<file path="config.mk">
export PLATFORM = asap7
export DESIGN_NAME = pcie_tx_arb
export DESIGN_NICKNAME = d
export VERILOG_FILES = /design/src/rtl/pcie_tx_pkg.sv /design/src/rtl/pcie_tx_credit_chk.sv /design/src/rtl/pcie_tx_arb.sv
export SDC_FILE = /design/constraint.sdc
export NUM_CORES = 1
export LEC_CHECK = 0
export BUFFER_PORTS_ARGS = -buffer_cell BUFx2_ASAP7_75t_R
export CAP_MARGIN = 10
export CORE_ASPECT_RATIO = 2
export CORE_MARGIN = 1.2
export CORE_UTILIZATION = 43
export CORNER = BC
export CTS_BUF_LIST = BUFx16f_ASAP7_75t_R
export CTS_CLUSTER_DIAMETER = 8
export DETAILED_ROUTE_END_ITERATION = 8
export PLACE_DENSITY = 0.8
export SLEW_MARGIN = 0
export SYNTH_ARGS = -nofsm -noshare
export SYNTH_HDL_FRONTEND = slang
export SYNTH_SLANG_ARGS = --single-unit
</file>
<file path="constraint.sdc">
# times in ps, capacitances in fF
create_clock -name pcie_clk -period 250 [get_ports pcie_clk]
set_input_delay 25 -clock pcie_clk [delete_from_list [all_inputs] [get_ports pcie_clk]]
set_output_delay 25 -clock pcie_clk [all_outputs]
set_load 2 [all_outputs]
</file>
<file path="src/rtl/pcie_tx_pkg.sv">
// Shared encodings and credit helpers for the VC0 transmit arbiter.
package pcie_tx_pkg;

   typedef enum logic [1:0] {
      CLS_P   = 2'b00,
      CLS_NP  = 2'b01,
      CLS_CPL = 2'b10,
      CLS_INV = 2'b11
   } tlp_cls_e;

   typedef enum logic [1:0] {
      ST_IDLE = 2'b00,
      ST_REQ  = 2'b01,
      ST_XFER = 2'b10
   } arb_state_e;

   localparam int HDR_INF_BIT = 8;
   localparam int DAT_INF_BIT = 12;
   localparam int HDR_W       = HDR_INF_BIT + 1;
   localparam int DAT_W       = DAT_INF_BIT + 1;
   localparam int PD_W        = 8;
   localparam int DATA_W      = 16;

   function automatic logic hdr_avail(input logic [HDR_W-1:0] ca);
      return ca[HDR_INF_BIT] | (ca[HDR_INF_BIT-1:0] != '0);
   endfunction

   function automatic logic dat_avail(input logic [DAT_W-1:0] ca,
                                      input logic [PD_W-1:0]  need);
      return ca[DAT_INF_BIT] |
             (ca[DAT_INF_BIT-1:0] >= {{(DAT_INF_BIT-PD_W){1'b0}}, need});
   endfunction

endpackage

</file>
<file path="src/rtl/pcie_tx_credit_chk.sv">
// Combinational credit check for one requester: does the core advertise
// enough header and data credit for this TLP's class?
module pcie_tx_credit_chk
   import pcie_tx_pkg::*;
(
   input  logic [1:0]       tlp_type,
   input  logic [PD_W-1:0]  need_pd,
   input  logic [HDR_W-1:0] ca_ph,
   input  logic [HDR_W-1:0] ca_nph,
   input  logic [HDR_W-1:0] ca_cplh,
   input  logic [DAT_W-1:0] ca_pd,
   input  logic [DAT_W-1:0] ca_npd,
   input  logic [DAT_W-1:0] ca_cpld,
   output logic             ok
);

   always_comb begin
      ok = 1'b0;
      case (tlp_cls_e'(tlp_type))
         CLS_P:   ok = hdr_avail(ca_ph)   & dat_avail(ca_pd,   need_pd);
         CLS_NP:  ok = hdr_avail(ca_nph)  & dat_avail(ca_npd,  need_pd);
         CLS_CPL: ok = hdr_avail(ca_cplh) & dat_avail(ca_cpld, need_pd);
         default: ok = 1'b0;
      endcase
   end

endmodule

</file>
<file path="src/rtl/pcie_tx_arb.sv">
// Two-port round-robin arbiter in front of the PCIe core VC0 transmit port,
// with credit gating, tx_req/tx_rdy handshake and a transfer watchdog.
//
//   state   | meaning
//   --------+-----------------------------------------------------------
//   ST_IDLE | no TLP in flight; arbitrate among credit-eligible requesters
//   ST_REQ  | tx_req raised for the latched owner, waiting for tx_rdy
//   ST_XFER | owner's st/end/data forwarded to the core until end
module pcie_tx_arb
   import pcie_tx_pkg::*;
#(
   parameter int TIMEOUT_W = 10
)
(
   input  logic              pcie_clk,
   input  logic              sys_rst_n,

   input  logic              c0_req,
   input  logic [1:0]        c0_type,
   input  logic [PD_W-1:0]   c0_pd,
   input  logic              c0_st,
   input  logic              c0_end,
   input  logic [DATA_W-1:0] c0_data,
   output logic              c0_gnt,

   input  logic              c1_req,
   input  logic [1:0]        c1_type,
   input  logic [PD_W-1:0]   c1_pd,
   input  logic              c1_st,
   input  logic              c1_end,
   input  logic [DATA_W-1:0] c1_data,
   output logic              c1_gnt,

   output logic              tx_req,
   input  logic              tx_rdy,
   output logic              tx_st,
   output logic              tx_end,
   output logic [DATA_W-1:0] tx_data,

   input  logic [HDR_W-1:0]  tx_ca_ph,
   input  logic [HDR_W-1:0]  tx_ca_nph,
   input  logic [HDR_W-1:0]  tx_ca_cplh,
   input  logic [DAT_W-1:0]  tx_ca_pd,
   input  logic [DAT_W-1:0]  tx_ca_npd,
   input  logic [DAT_W-1:0]  tx_ca_cpld,
   input  logic              tx_ca_p_recheck,
   input  logic              tx_ca_cpl_recheck,

   output logic              busy,
   output logic              owner,
   output logic              err_timeout
);

   arb_state_e           state_q, state_d;
   tlp_cls_e             cls_q, cls_d;
   logic                 owner_q, owner_d;
   logic                 rr_q, rr_d;
   logic                 err_q, err_d;
   logic [TIMEOUT_W-1:0] wdog_q, wdog_d;
   logic [TIMEOUT_W-1:0] wdog_inc;

   logic                 ok0, ok1;
   logic                 elig0, elig1;
   logic                 pick;
   logic                 recheck;
   logic                 wdog_last;
   logic                 own_st, own_end;
   logic [DATA_W-1:0]    own_data;

   pcie_tx_credit_chk u_chk0 (
      .tlp_type (c0_type),
      .need_pd  (c0_pd),
      .ca_ph    (tx_ca_ph),
      .ca_nph   (tx_ca_nph),
      .ca_cplh  (tx_ca_cplh),
      .ca_pd    (tx_ca_pd),
      .ca_npd   (tx_ca_npd),
      .ca_cpld  (tx_ca_cpld),
      .ok       (ok0)
   );

   pcie_tx_credit_chk u_chk1 (
      .tlp_type (c1_type),
      .need_pd  (c1_pd),
      .ca_ph    (tx_ca_ph),
      .ca_nph   (tx_ca_nph),
      .ca_cplh  (tx_ca_cplh),
      .ca_pd    (tx_ca_pd),
      .ca_npd   (tx_ca_npd),
      .ca_cpld  (tx_ca_cpld),
      .ok       (ok1)
   );

   assign elig0 = c0_req & ok0;
   assign elig1 = c1_req & ok1;
   // Contention goes to rr; otherwise whoever is eligible (elig1 alone -> 1).
   assign pick  = (elig0 & elig1) ? rr_q : elig1;

   assign recheck  = (cls_q == CLS_CPL) ? tx_ca_cpl_recheck : tx_ca_p_recheck;
   assign own_st   = owner_q ? c1_st   : c0_st;
   assign own_end  = owner_q ? c1_end  : c0_end;
   assign own_data = owner_q ? c1_data : c0_data;

   // Fires in the cycle the count would step onto all-ones, so the counter
   // never wraps and an XFER lasts at most 2^TIMEOUT_W-1 cycles.
   assign wdog_inc  = wdog_q + 1'b1;
   assign wdog_last = &wdog_inc;

   always_comb begin
      state_d = state_q;
      cls_d   = cls_q;
      owner_d = owner_q;
      rr_d    = rr_q;
      err_d   = err_q;
      wdog_d  = wdog_q;
      tx_req  = 1'b0;
      c0_gnt  = 1'b0;
      c1_gnt  = 1'b0;
      tx_st   = 1'b0;
      tx_end  = 1'b0;
      tx_data = '0;

      case (state_q)
         ST_IDLE: begin
            if (elig0 | elig1) begin
               owner_d = pick;
               cls_d   = tlp_cls_e'(pick ? c1_type : c0_type);
               state_d = ST_REQ;
            end
         end

         ST_REQ: begin
            tx_req = 1'b1;
            if (tx_rdy) begin
               c0_gnt  = ~owner_q;
               c1_gnt  = owner_q;
               wdog_d  = '0;
               state_d = ST_XFER;
            end else if (recheck) begin
               state_d = ST_IDLE;
            end
         end

         ST_XFER: begin
            tx_st   = own_st;
            tx_end  = own_end;
            tx_data = own_data;
            if (own_end) begin
               state_d = ST_IDLE;
               rr_d    = ~owner_q;
            end else if (wdog_last) begin
               state_d = ST_IDLE;
               rr_d    = ~owner_q;
               err_d   = 1'b1;
            end else begin
               wdog_d  = wdog_inc;
            end
         end

         default: state_d = ST_IDLE;
      endcase
   end

   always_ff @(posedge pcie_clk or negedge sys_rst_n) begin
      if (!sys_rst_n) begin
         state_q <= ST_IDLE;
         cls_q   <= CLS_P;
         owner_q <= 1'b0;
         rr_q    <= 1'b0;
         err_q   <= 1'b0;
         wdog_q  <= '0;
      end else begin
         state_q <= state_d;
         cls_q   <= cls_d;
         owner_q <= owner_d;
         rr_q    <= rr_d;
         err_q   <= err_d;
         wdog_q  <= wdog_d;
      end
   end

   assign busy        = (state_q != ST_IDLE);
   assign owner       = owner_q;
   assign err_timeout = err_q;

endmodule
</file>
==> flow_summary.ini, run 1 <==
[drt]
wl_per_cell_um = 1.83
drt_iter0_markers = 57
routed_via_density = 6.04
vias = 3665
drt_pre_antenna_iters = 4
routed_wl_mm = 1.11
drt.antenna.violating_nets = 0
route.detailed.drc = 0

[clock_network]
cts_sinks = 17
clkLatencyLatePin_ps = 29
holdBufCountCts = 0
cts-htree-levels = 1
cts_tree = built
cts_max_path_buffers = 2
cts_root_buf = BUFx16f
cts_made_buffers = 3
clkTransAtPathRegs_ps = 9

[yosys]
async_flop_share_pct = 100
synthesis.area_um2 = 35.8
yosysTopAreaCell = DFFASRHQNx1
ys_ff_latch = 17
yosysSeqAreaShare_pct = 18.0
syn_avg_cell_area_um2 = 0.112
synthFlopType = DFFASRHQNx1
yosysTopAreaCellShare_pct = 18.0
ys_types = 41
netlist_instances = 320
synth_area_leaders = DFFASRHQNx1 (18%), AND2x2 (12%), AO21x1 (8.1%), INVx1 (6.2%), MAJx2 (4.0%)
yosysWarningCount = 1

[critical_path]
cp_cell_sequence = OR4x2 -> NOR2x2 -> AND2x2 -> OR4x1 -> OA21x2 -> NAND2x2 -> BUFx6f -> AND2x4 -> INVx3 -> AND4x1 -> AO21x1
crit_fanout = 5
crit_path_top_delay_cell = DFFASRHQNx1
crit_path_max_incr_delay_ps = 45
path_delay_family = simple AND/OR/NAND/NOR gates
crit_type = reg -> reg
crit_required_ps = 264
endpoint_kind = flip-flop
crit_arrival_ps = 259
crit_buf_inv = 2
start_kind = flip-flop

[placement]
dp_hpwl_mm = 1.01
post-place-ws_ps = -1.53
place_congestion = 0.580
io_buffers = 152

[floorplan]
coreArea_um2 = 80.9
initial_core_util_pct = 44.3
die_h_um = 15.3
die_x_um = 8.85
dieArea_um2 = 136
ioPinCount = 153
fp-row-count = 47

[final_layout]
fin_nets = 643
antennaDiodeCount = 0
drive_above_1_share_pct = 58.5
final_core_util_pct = 66.2
fill_cells = 464
area_growth_pct = 49.5

[global_routing]
grt_max_degree = 22
grt.overflow.total = 0
first_global_vias = 3939
grt_first_pass_wirelength_mm = 1.72
grt_usage_pct = 9.91

[sta]
finalCritPeriodShare_pct = 97.9
rsz0062_at_grt = true
setup_ws_ps = 5.36
finalSetupTns_ps = 0
max_freq_mhz = 4090
slew_viol_final = 0
setup_viol = 0
worst_pin_slew_ps = 60.9
maxSlewHeadroom_pct = 81.0
worst_clock_skew_ps = 2.10
period_needed_ps = 245
timing.hold.ws_ps = 1.68
hold_viol = 0

[pwr]
p_int_uw = 556
leakage_uw = 0.0327
cellPowerDensity_mw_per_mm2 = 16800
p_comb_share_pct = 64.7
power_frac_clock_pct = 17.3
switchingPower_uw = 341
seqPwrFrac_pct = 18.1
peakVddDrop_mv = 4.80
p_sw_share_pct = 38.0

[status]
outcome = finished clean

[flow_run]
maxCapViolations = 0

[hold_path]
hold_class = in -> async
sequential cells by signal, summed over array words and instances, names as in the netlist:
| name | flops |
|---|---|
| rr_q | 1 |
| state_q | 2 |
| wdog_q | 10 |
| cls_q | 2 |
| owner | 1 |
| err_timeout | 1 |
repair_timing:
| item | CTS | global route |
|---|---|---|
| resized for setup | 0 | 1 |
| setup endpoints to repair | 0 | 3 |
| setup buffers | 0 | 2 |
cells in the final DEF (no fill, tap or decap), types with 3 or more instances in the layout:
cell,netlist,layout
BUFx2,7,152
INVx1,51,51
AND2x2,50,50
AO21x1,33,33
BUFx3,0,25
DFFASRHQNx1,17,17
TIEHIx1,1,17
OR3x1,15,15
NAND2x1,12,12
OR4x1,11,11
NOR2x1,12,11
MAJx2,11,11
AND3x1,9,9
AO221x1,9,9
OA21x2,9,9
XOR2x2,8,8
OA211x2,7,7
AO22x1,6,6
OA31x2,5,5
AND4x1,5,5
OAI21x1,5,5
OR2x2,5,5
OR5x1,4,4
AOI21x1,4,4
XNOR2x2,3,3
OA222x2,3,3
BUFx16f,0,3
BUFx6f,0,3
final timing paths:
check | from | end | slack [ps] | depth (start not counted)
max | wdog_q[2] | wdog_q[4] | 5 | 11
max reg2reg | wdog_q[2] | wdog_q[4] | 5 | 11
min in group pcie_clk | tx_rdy | state_q[0] | 18 | 3
min reg2reg | err_timeout | err_timeout | 38 | 1
min | sys_rst_n | wdog_q[6] | 2 | 1
max in group asynchronous | sys_rst_n | cls_q[0] | 231 | 1
layout make-up:
| cell class | count | area [µm²] | share of cell area (%) |
|---|---|---|---|
| inverter | 52 | 2.30 | 4.30 |
| tap | 94 | 2.74 | 5.12 |
| clock inverter | 1 | 0.0583 | 0.109 |
| sequential | 17 | 6.44 | 12.0 |
| timing repair buffer | 180 | 13.7 | 25.6 |
| clock buffer | 3 | 0.962 | 1.80 |
| tie | 17 | 0.744 | 1.39 |
| multi-input combinational | 243 | 26.6 | 49.6 |
worst register-to-register path, stage delays in order (launching register included):
cell and delay (ps):
DFFASRHQNx1 45, OR4x2 37, NOR2x2 12, AND2x2 18, OR4x1 14, OA21x2 20, NAND2x2 10, BUFx6f 15
AND2x4 15, INVx3 9, AND4x1 22, AO21x1 12
logic make-up (layout without fill, tap and decap cells):
group,Yosys count,after routing,share of synthesized area (%)
fa+ha+maj,11,11,4.03
flops,17,17,18.0
xor+xnor,12,12,5.41
other cells,1,17,0.122
buf+inv,59,236,7.86
simple gates,128,128,32.9
compound gates,92,92,31.7
metal layers:
metal / part of all wire (%) / GRT usage, % / wire, µm / up-vias
M1: - / - / - / 1501
M2: 28 / 14.8 / 309 / 1874
M3: 55 / 24.3 / 606 / 234
M4: 11 / 3.60 / 123 / 56
M5: 6.1 / 4.69 / 68 / 0
M6: 0 / 0 / 0 / 0
M7: 0 / 0 / 0 / -
cell usage after synthesis (all sizes together) (2+ instances only):
| cell | number |
|---|---|
| AND2 | 51 |
| AND3 | 9 |
| AND4 | 5 |
| AO21 | 34 |
| AO22 | 6 |
| AO221 | 9 |
| AO222 | 2 |
| AO31 | 2 |
| AOI21 | 4 |
| BUF | 7 |
| DFFASRHQN | 17 |
| INV | 52 |
| MAJ | 11 |
| NAND2 | 13 |
| NOR2 | 13 |
| OA21 | 9 |
| OA211 | 7 |
| OA222 | 3 |
| OA31 | 5 |
| OAI21 | 5 |
| OR2 | 6 |
| OR3 | 15 |
| OR4 | 12 |
| OR5 | 4 |
| XNOR2 | 3 |
| XOR2 | 9 |
power by group through the flow:
stage                     registers, µW  logic, µW  clock network, µW
after floorplan                     168        392                  0
after global placement              164        565                  0
after detailed placement            164        572                  0
after CTS                           162        574                156
after global routing                165        605                160
final                               162        580                155
metrics by stage:
stage	total power, µW	cells	cell area [µm²]
after floorplan	560	336	36.5
after global placement	729	601	52.2
after detailed placement	736	601	52.2
after CTS	893	605	53.2
after global routing	930	607	53.5
final	898	607	53.5
Power figures use the tool's default switching activity.
==> inputs of run 2 (changes only) <==
--- a/config.mk
+++ b/config.mk
@@ -7,14 +7,17 @@
 export LEC_CHECK = 0
 export BUFFER_PORTS_ARGS = -buffer_cell BUFx2_ASAP7_75t_R
 export CAP_MARGIN = 10
+export CELL_PAD_IN_SITES_DETAIL_PLACEMENT = 1
+export CELL_PAD_IN_SITES_GLOBAL_PLACEMENT = 1
 export CORE_ASPECT_RATIO = 2
 export CORE_MARGIN = 1.2
-export CORE_UTILIZATION = 43
+export CORE_UTILIZATION = 31
 export CORNER = BC
-export CTS_BUF_LIST = BUFx16f_ASAP7_75t_R
+export CTS_BUF_LIST = BUFx4_ASAP7_75t_R BUFx8_ASAP7_75t_R
 export CTS_CLUSTER_DIAMETER = 8
 export DETAILED_ROUTE_END_ITERATION = 8
-export PLACE_DENSITY = 0.8
+export HOLD_SLACK_MARGIN = 8.0
+export PLACE_DENSITY_LB_ADDON = 0.1
 export SLEW_MARGIN = 0
 export SYNTH_ARGS = -nofsm -noshare
 export SYNTH_HDL_FRONTEND = slang
==> run 2 against run 1 <==
Effect of this change: die area rose by 30%; via count rose by 0.41%; final cell count rose by 3.8%; power fell by 11%; flip-flop and latch count did not move; first-iteration DRC count fell by 28%; combinational power fell by 1%; non-clock buffer count rose by 7; critical endpoint is now wdog_q[3].
==> flow_summary.ini, run 2 (synthesis gave the netlist of run 1 again) <==
[status]
outcome = finished clean

[critical_path]
endpoint_kind = flip-flop
crit_required_ps = 278
regToRegStartpoint = wdog_q[2]
crit_path_top_delay_cell = DFFASRHQNx1
crit_start = wdog_q[2]
crit_arrival_ps = 273
crit_type = reg -> reg
crit_fanout = 4
start_kind = flip-flop
regToRegEndpoint = wdog_q[3]
r2r_cells = 11
crit_path_max_incr_delay_ps = 48
cp-endpoint = wdog_q[3]
cp_cell_sequence = OR4x2 -> NOR2x2 -> NOR2x1 -> OR4x1 -> OA21x2 -> NAND2x2 -> BUFx6f -> NOR2x2 -> OR2x2 -> NOR2x1 -> AO21x1
rrSetupSlack_ps = 5

[final_layout]
final_core_util_pct = 48.4
final_cell_mix = BUFx2 (155), INVx1 (51), AND2x2 (50)
seq_area_um2 = 6.44
area_growth_pct = 50.5
antennaDiodeCount = 0
top_register = wdog_q
fin_area_um2 = 53.9
fin_nets = 650
fill_cells = 894
final_common_cell = BUFx2
reg_top3 = wdog_q (10), cls_q (2), state_q (2)
drive_above_1_share_pct = 59.0
largest_register_ffs = 10
multiInputGateArea_um2 = 26.6
final_cells = 630

[floorplan]
dieArea_um2 = 176
coreArea_um2 = 111
ioPinCount = 153
initial_core_util_pct = 32.1
die_h_um = 17.6
die_x_um = 10.0
fp-row-count = 55

[pwr]
p_sw_share_pct = 41.3
leakage_uw = 0.0324
peakVddDrop_mv = 2.72
cellPowerDensity_mw_per_mm2 = 14800
seqPwrFrac_pct = 20.3
switchingPower_uw = 330
power_frac_clock_pct = 8.1
p_comb_share_pct = 71.6
p_int_uw = 469

[sta]
worst_clock_skew_ps = 3.02
slew_viol_final = 0
period_needed_ps = 245
finalCritPeriodShare_pct = 98.0
setup_viol = 0
worst_pin_slew_ps = 63.5
rsz0062_at_grt = true
max_freq_mhz = 4080
hold_viol = 0
finalSetupTns_ps = 0
maxSlewHeadroom_pct = 80.1

[drt]
wl_per_cell_um = 2.00
vias = 3680
drt.antenna.violating_nets = 0
routed_wl_mm = 1.26
routed_via_density = 5.84
route.detailed.drc = 0
drt_iter0_markers = 41
drt_pre_antenna_iters = 3

[clock_network]
cts_made_buffers = 3
clkTransAtPathRegs_ps = 17
cts_max_path_buffers = 2
cts-htree-levels = 1
cts_tree = built
clkLatencyLatePin_ps = 39
cts_sinks = 17
cts_root_buf = BUFx4

[placement]
place_congestion = 0.590
io_buffers = 152
place_area_um2 = 53.0
dp_hpwl_mm = 1.17
dp_cells = 620

[global_routing]
grt_first_pass_wirelength_mm = 1.89
first_global_vias = 4039
grt_usage_pct = 8.64
grt_max_degree = 25
grt.overflow.total = 0

[flow_run]
maxCapViolations = 0

[hold_path]
hold_class = in -> async
[run 2: cell count changes in the layout (fill, tap and decap cells not counted)]
| cell | delta |
|---|---|
| BUFx2 | +3 |
| BUFx16f | -3 |
| BUFx4 | +3 |
| BUFx3 | +4 |
[run 2: timing repair]
item | 4_1_cts | 5_1_grt
pin swaps | 1 | 4
endpoints found under the setup margin | 3 | 2
setup buffers | 1 | 2
hold endpoints to repair | 18 | 0
cloned | 0 | 0
hold buffers | 3 | 0
resized for setup | 0 | 1
[run 2: power groups by stage]
stage	clock network, µW	logic [µW]	registers (µW)
floorplan	0	392	168
global placement	0	565	165
detailed placement	0	571	166
CTS	65.9	574	163
global route	68.7	599	166
finish	64.7	572	162
[run 2: layout make-up]
| cell class | count | share of cell area [%] |
|---|---|---|
| Tap cell | 110 | 5.95 |
| Timing Repair Buffer | 187 | 26.5 |
| Clock inverter | 1 | 0.108 |
| Tie cell | 17 | 1.38 |
| Sequential cell | 17 | 12.0 |
| Inverter | 52 | 4.27 |
| Multi-Input combinational cell | 243 | 49.3 |
| Clock buffer | 3 | 0.568 |
[run 2: worst min-delay path by stage]
| stage | from | endpoint | slack, ps |
|---|---|---|---|
| 3_5_place_dp | sys_rst_n | state_q[0] | 33 |
| 6_report | sys_rst_n | cls_q[1] | 16 |
| 4_1_cts | sys_rst_n | state_q[0] | 16 |
| 3_3_place_gp | sys_rst_n | state_q[0] | 33 |
| 2_1_floorplan | sys_rst_n | cls_q[0] | 8 |
| 5_1_grt | sys_rst_n | state_q[0] | 17 |
[run 2: metrics by stage]
stage	setup WS, ps	power (µW)	hold slack, ps
6_report	5.09	799	16.2
5_1_grt	-1.27	833	16.5
4_1_cts	4.02	803	15.5
3_5_place_dp	-2.30	737	33.0
3_3_place_gp	-1.44	731	33.5
2_1_floorplan	-12.7	560	8.10
[run 2: metal layers]
layer | GRT usage (%) | vias to the layer above | wire, µm
M1 | - | 1514 | -
M2 | 11.8 | 1881 | 326
M3 | 21.9 | 199 | 727
M4 | 2.52 | 86 | 87
M5 | 4.98 | 0 | 119
M6 | 0 | 0 | 0
M7 | 0 | - | 0
[run 2: worst max-delay path: cells and delay by family (launching register included)]
family / cells / cell delay (ps)
and+or+nand+nor: 8 / 133
buffers and inverters: 1 / 17
DFF: 1 / 48
AOI/OAI and AO/OA: 2 / 34
==> inputs of run 3 (changes only) <==
--- a/config.mk
+++ b/config.mk
@@ -11,13 +11,14 @@
 export CELL_PAD_IN_SITES_GLOBAL_PLACEMENT = 1
 export CORE_ASPECT_RATIO = 2
 export CORE_MARGIN = 1.2
-export CORE_UTILIZATION = 31
+export CORE_UTILIZATION = 34
 export CORNER = BC
 export CTS_BUF_LIST = BUFx4_ASAP7_75t_R BUFx8_ASAP7_75t_R
 export CTS_CLUSTER_DIAMETER = 8
 export DETAILED_ROUTE_END_ITERATION = 8
 export HOLD_SLACK_MARGIN = 8.0
 export PLACE_DENSITY_LB_ADDON = 0.1
+export SETUP_SLACK_MARGIN = 20.0
 export SLEW_MARGIN = 0
 export SYNTH_ARGS = -nofsm -noshare
 export SYNTH_HDL_FRONTEND = slang
==> constraint.sdc (replaced) <==
# times in ps, capacitances in fF
create_clock -name pcie_clk -period 230 [get_ports pcie_clk]
set_input_delay 23 -clock pcie_clk [delete_from_list [all_inputs] [get_ports pcie_clk]]
set_output_delay 23 -clock pcie_clk [all_outputs]
set_load 2 [all_outputs]
==> run 3 against run 2 <==
Effect of this change: clock power increased by 17%; critical path depth decreased by 1; largest cell class unchanged; final cell count increased by 5.2%; flip-flop and latch count unchanged; wire length increased by 3.7%; the flow now finishes with violations (setup timing); sequential share of layout area decreased by 0.74 points; worst setup slack got worse by 18 ps; die area decreased by 7.2%; register-to-register slack got worse by 18 ps.
==> flow_summary.ini, run 3 (synthesis gave the netlist of run 1 again) <==
[sta]
max_freq_mhz = 4120
rsz0062_at_grt = true
finalSetupTns_ps = -43.1
worst_clock_skew_ps = 1.72
setup_viol = 8
setup_ws_ps = -12.7
maxSlewHeadroom_pct = 80.7
hold_viol = 0
slew_viol_final = 0
finalCritPeriodShare_pct = 106
period_needed_ps = 243
worst_pin_slew_ps = 61.6

[pwr]
p_sw_share_pct = 40.1
cellPowerDensity_mw_per_mm2 = 16200
peakVddDrop_mv = 3.04
switchingPower_uw = 373
p_int_uw = 557
power_frac_clock_pct = 8.1
leakage_uw = 0.0358
seqPwrFrac_pct = 18.6
p_comb_share_pct = 73.3

[global_routing]
grt_max_degree = 21
grt_usage_pct = 9.77
grt_first_pass_wirelength_mm = 1.98
grt.overflow.total = 0
first_global_vias = 4274

[clock_network]
cts-htree-levels = 1
cts_max_path_buffers = 2
cts_root_buf = BUFx4
clkTransAtPathRegs_ps = 14
cts_sinks = 17
cts_made_buffers = 3
cts_tree = built
clkLatencyLatePin_ps = 38

[final_layout]
reg_top3 = wdog_q (10), cls_q (2), state_q (2)
area_growth_pct = 60.4
fin_area_um2 = 57.5
largest_register_ffs = 10
fin_nets = 687
top_register = wdog_q
fill_cells = 898
final_cell_mix = BUFx2 (144), BUFx3 (75), INVx1 (49), AND2x2 (49), AO21x1 (33)
antennaDiodeCount = 0
drive_above_1_share_pct = 62.1
multiInputGateArea_um2 = 26.6
seq_area_um2 = 6.44
final_common_cell = BUFx2

[critical_path]
crit_buf_inv = 0
path_depth = 10
endpoint_kind = flip-flop
rrSetupSlack_ps = -13
regToRegStartpoint = wdog_q[2]
path_delay_family = simple AND/OR/NAND/NOR gates
crit_type = reg -> reg
crit_fanout = 6
crit_start = wdog_q[2]
start_kind = flip-flop
regToRegEndpoint = wdog_q[9]
crit_path_top_delay_cell = DFFASRHQNx1
r2r_cells = 10
cp_cell_sequence = OR4x2 -> NOR2x2 -> NOR2x1 -> OR4x1 -> OA21x2 -> NAND2x2 -> OR3x1 -> OR2x2 -> XOR2x1 -> AND2x2
crit_arrival_ps = 269
crit_required_ps = 256
crit_path_max_incr_delay_ps = 47
cp-endpoint = wdog_q[9]

[floorplan]
die_h_um = 16.9
initial_core_util_pct = 34.9
fp-row-count = 53
die_x_um = 9.66
ioPinCount = 153
coreArea_um2 = 103
dieArea_um2 = 163

[drt]
routed_wl_mm = 1.31
vias = 3886
drt.antenna.violating_nets = 0
routed_via_density = 5.86
drt_pre_antenna_iters = 3
wl_per_cell_um = 1.97
route.detailed.drc = 0
drt_iter0_markers = 43

[status]
outcome = finished with violations
violations = setup timing

[placement]
io_buffers = 152
place_area_um2 = 55.7
place_congestion = 0.584
dp_hpwl_mm = 1.21

[flow_run]
maxCapViolations = 0

[hold_path]
hold_class = in -> async
==> run 3: changes by cell type in the layout (fill, tap and decap cells not counted), sizes merged <==
cell  delta
INV      -1
BUF     +38
==> run 3: how the worst min path moves through the flow <==
stage,from,depth (start not counted),to
after floorplan,sys_rst_n,0,cls_q[0]
after CTS,sys_rst_n,3,state_q[0]
after detailed placement,sys_rst_n,1,state_q[0]
after global routing,sys_rst_n,3,state_q[0]
final,sys_rst_n,3,state_q[0]
after global placement,sys_rst_n,1,state_q[0]
==> run 3: final cells by class <==
type	count	share of cell area, %
clock buffer	4	0.710
tap	106	5.38
sequential	17	11.2
inverter	52	4.09
multi-input combinational	243	46.4
tie	17	1.29
timing repair buffer	224	31.0
==> run 3: per-stage QoR <==
stage	total power [µW]	std cells	util, %	worst slack [ps]	hold WS (ps)
final	931	663	55.9	-12.7	13.3
after global routing	971	663	55.9	-19.0	13.9
after CTS	920	660	55.2	-11.6	13.8
after detailed placement	834	649	54.2	-23.0	31.2
after global placement	824	649	54.2	-18.3	30.9
after floorplan	608	336	-	-32.7	6.10
==> run 3: power groups by stage <==
stage | Clock, µW | Combinational (µW) | Sequential, µW
after floorplan | 0 | 426 | 183
after global placement | 0 | 644 | 180
after detailed placement | 0 | 653 | 181
after CTS | 77.3 | 668 | 175
after global routing | 82.0 | 714 | 175
final | 75.6 | 682 | 173
==> run 3: what timing repair did <==
action | 4_1_cts | 5_1_grt
pin swaps | 16 | 9
gates cloned | 0 | 0
resized for setup | 5 | 19
setup buffers | 4 | 3
hold buffers | 3 | 0
endpoints found under the hold margin | 18 | 0
endpoints found under the setup margin | 33 | 33
==> run 3: per-layer routing <==
metal	share of wire (%)	track usage, %	wire length, µm
M7	0	0	0
M6	0	0	0
M5	7.7	4.69	100
M4	7.9	3.14	103
M3	61	26.2	796
M2	23	12.0	306
==> run 3: worst reg2reg max path, delay by kind of cell (launching register included) <==
| kind | cells | stage delay, ps |
|---|---|---|
| flops | 1 | 47 |
| simple gates | 8 | 148 |
| compound gates | 1 | 22 |
| xor+xnor | 1 | 14 |
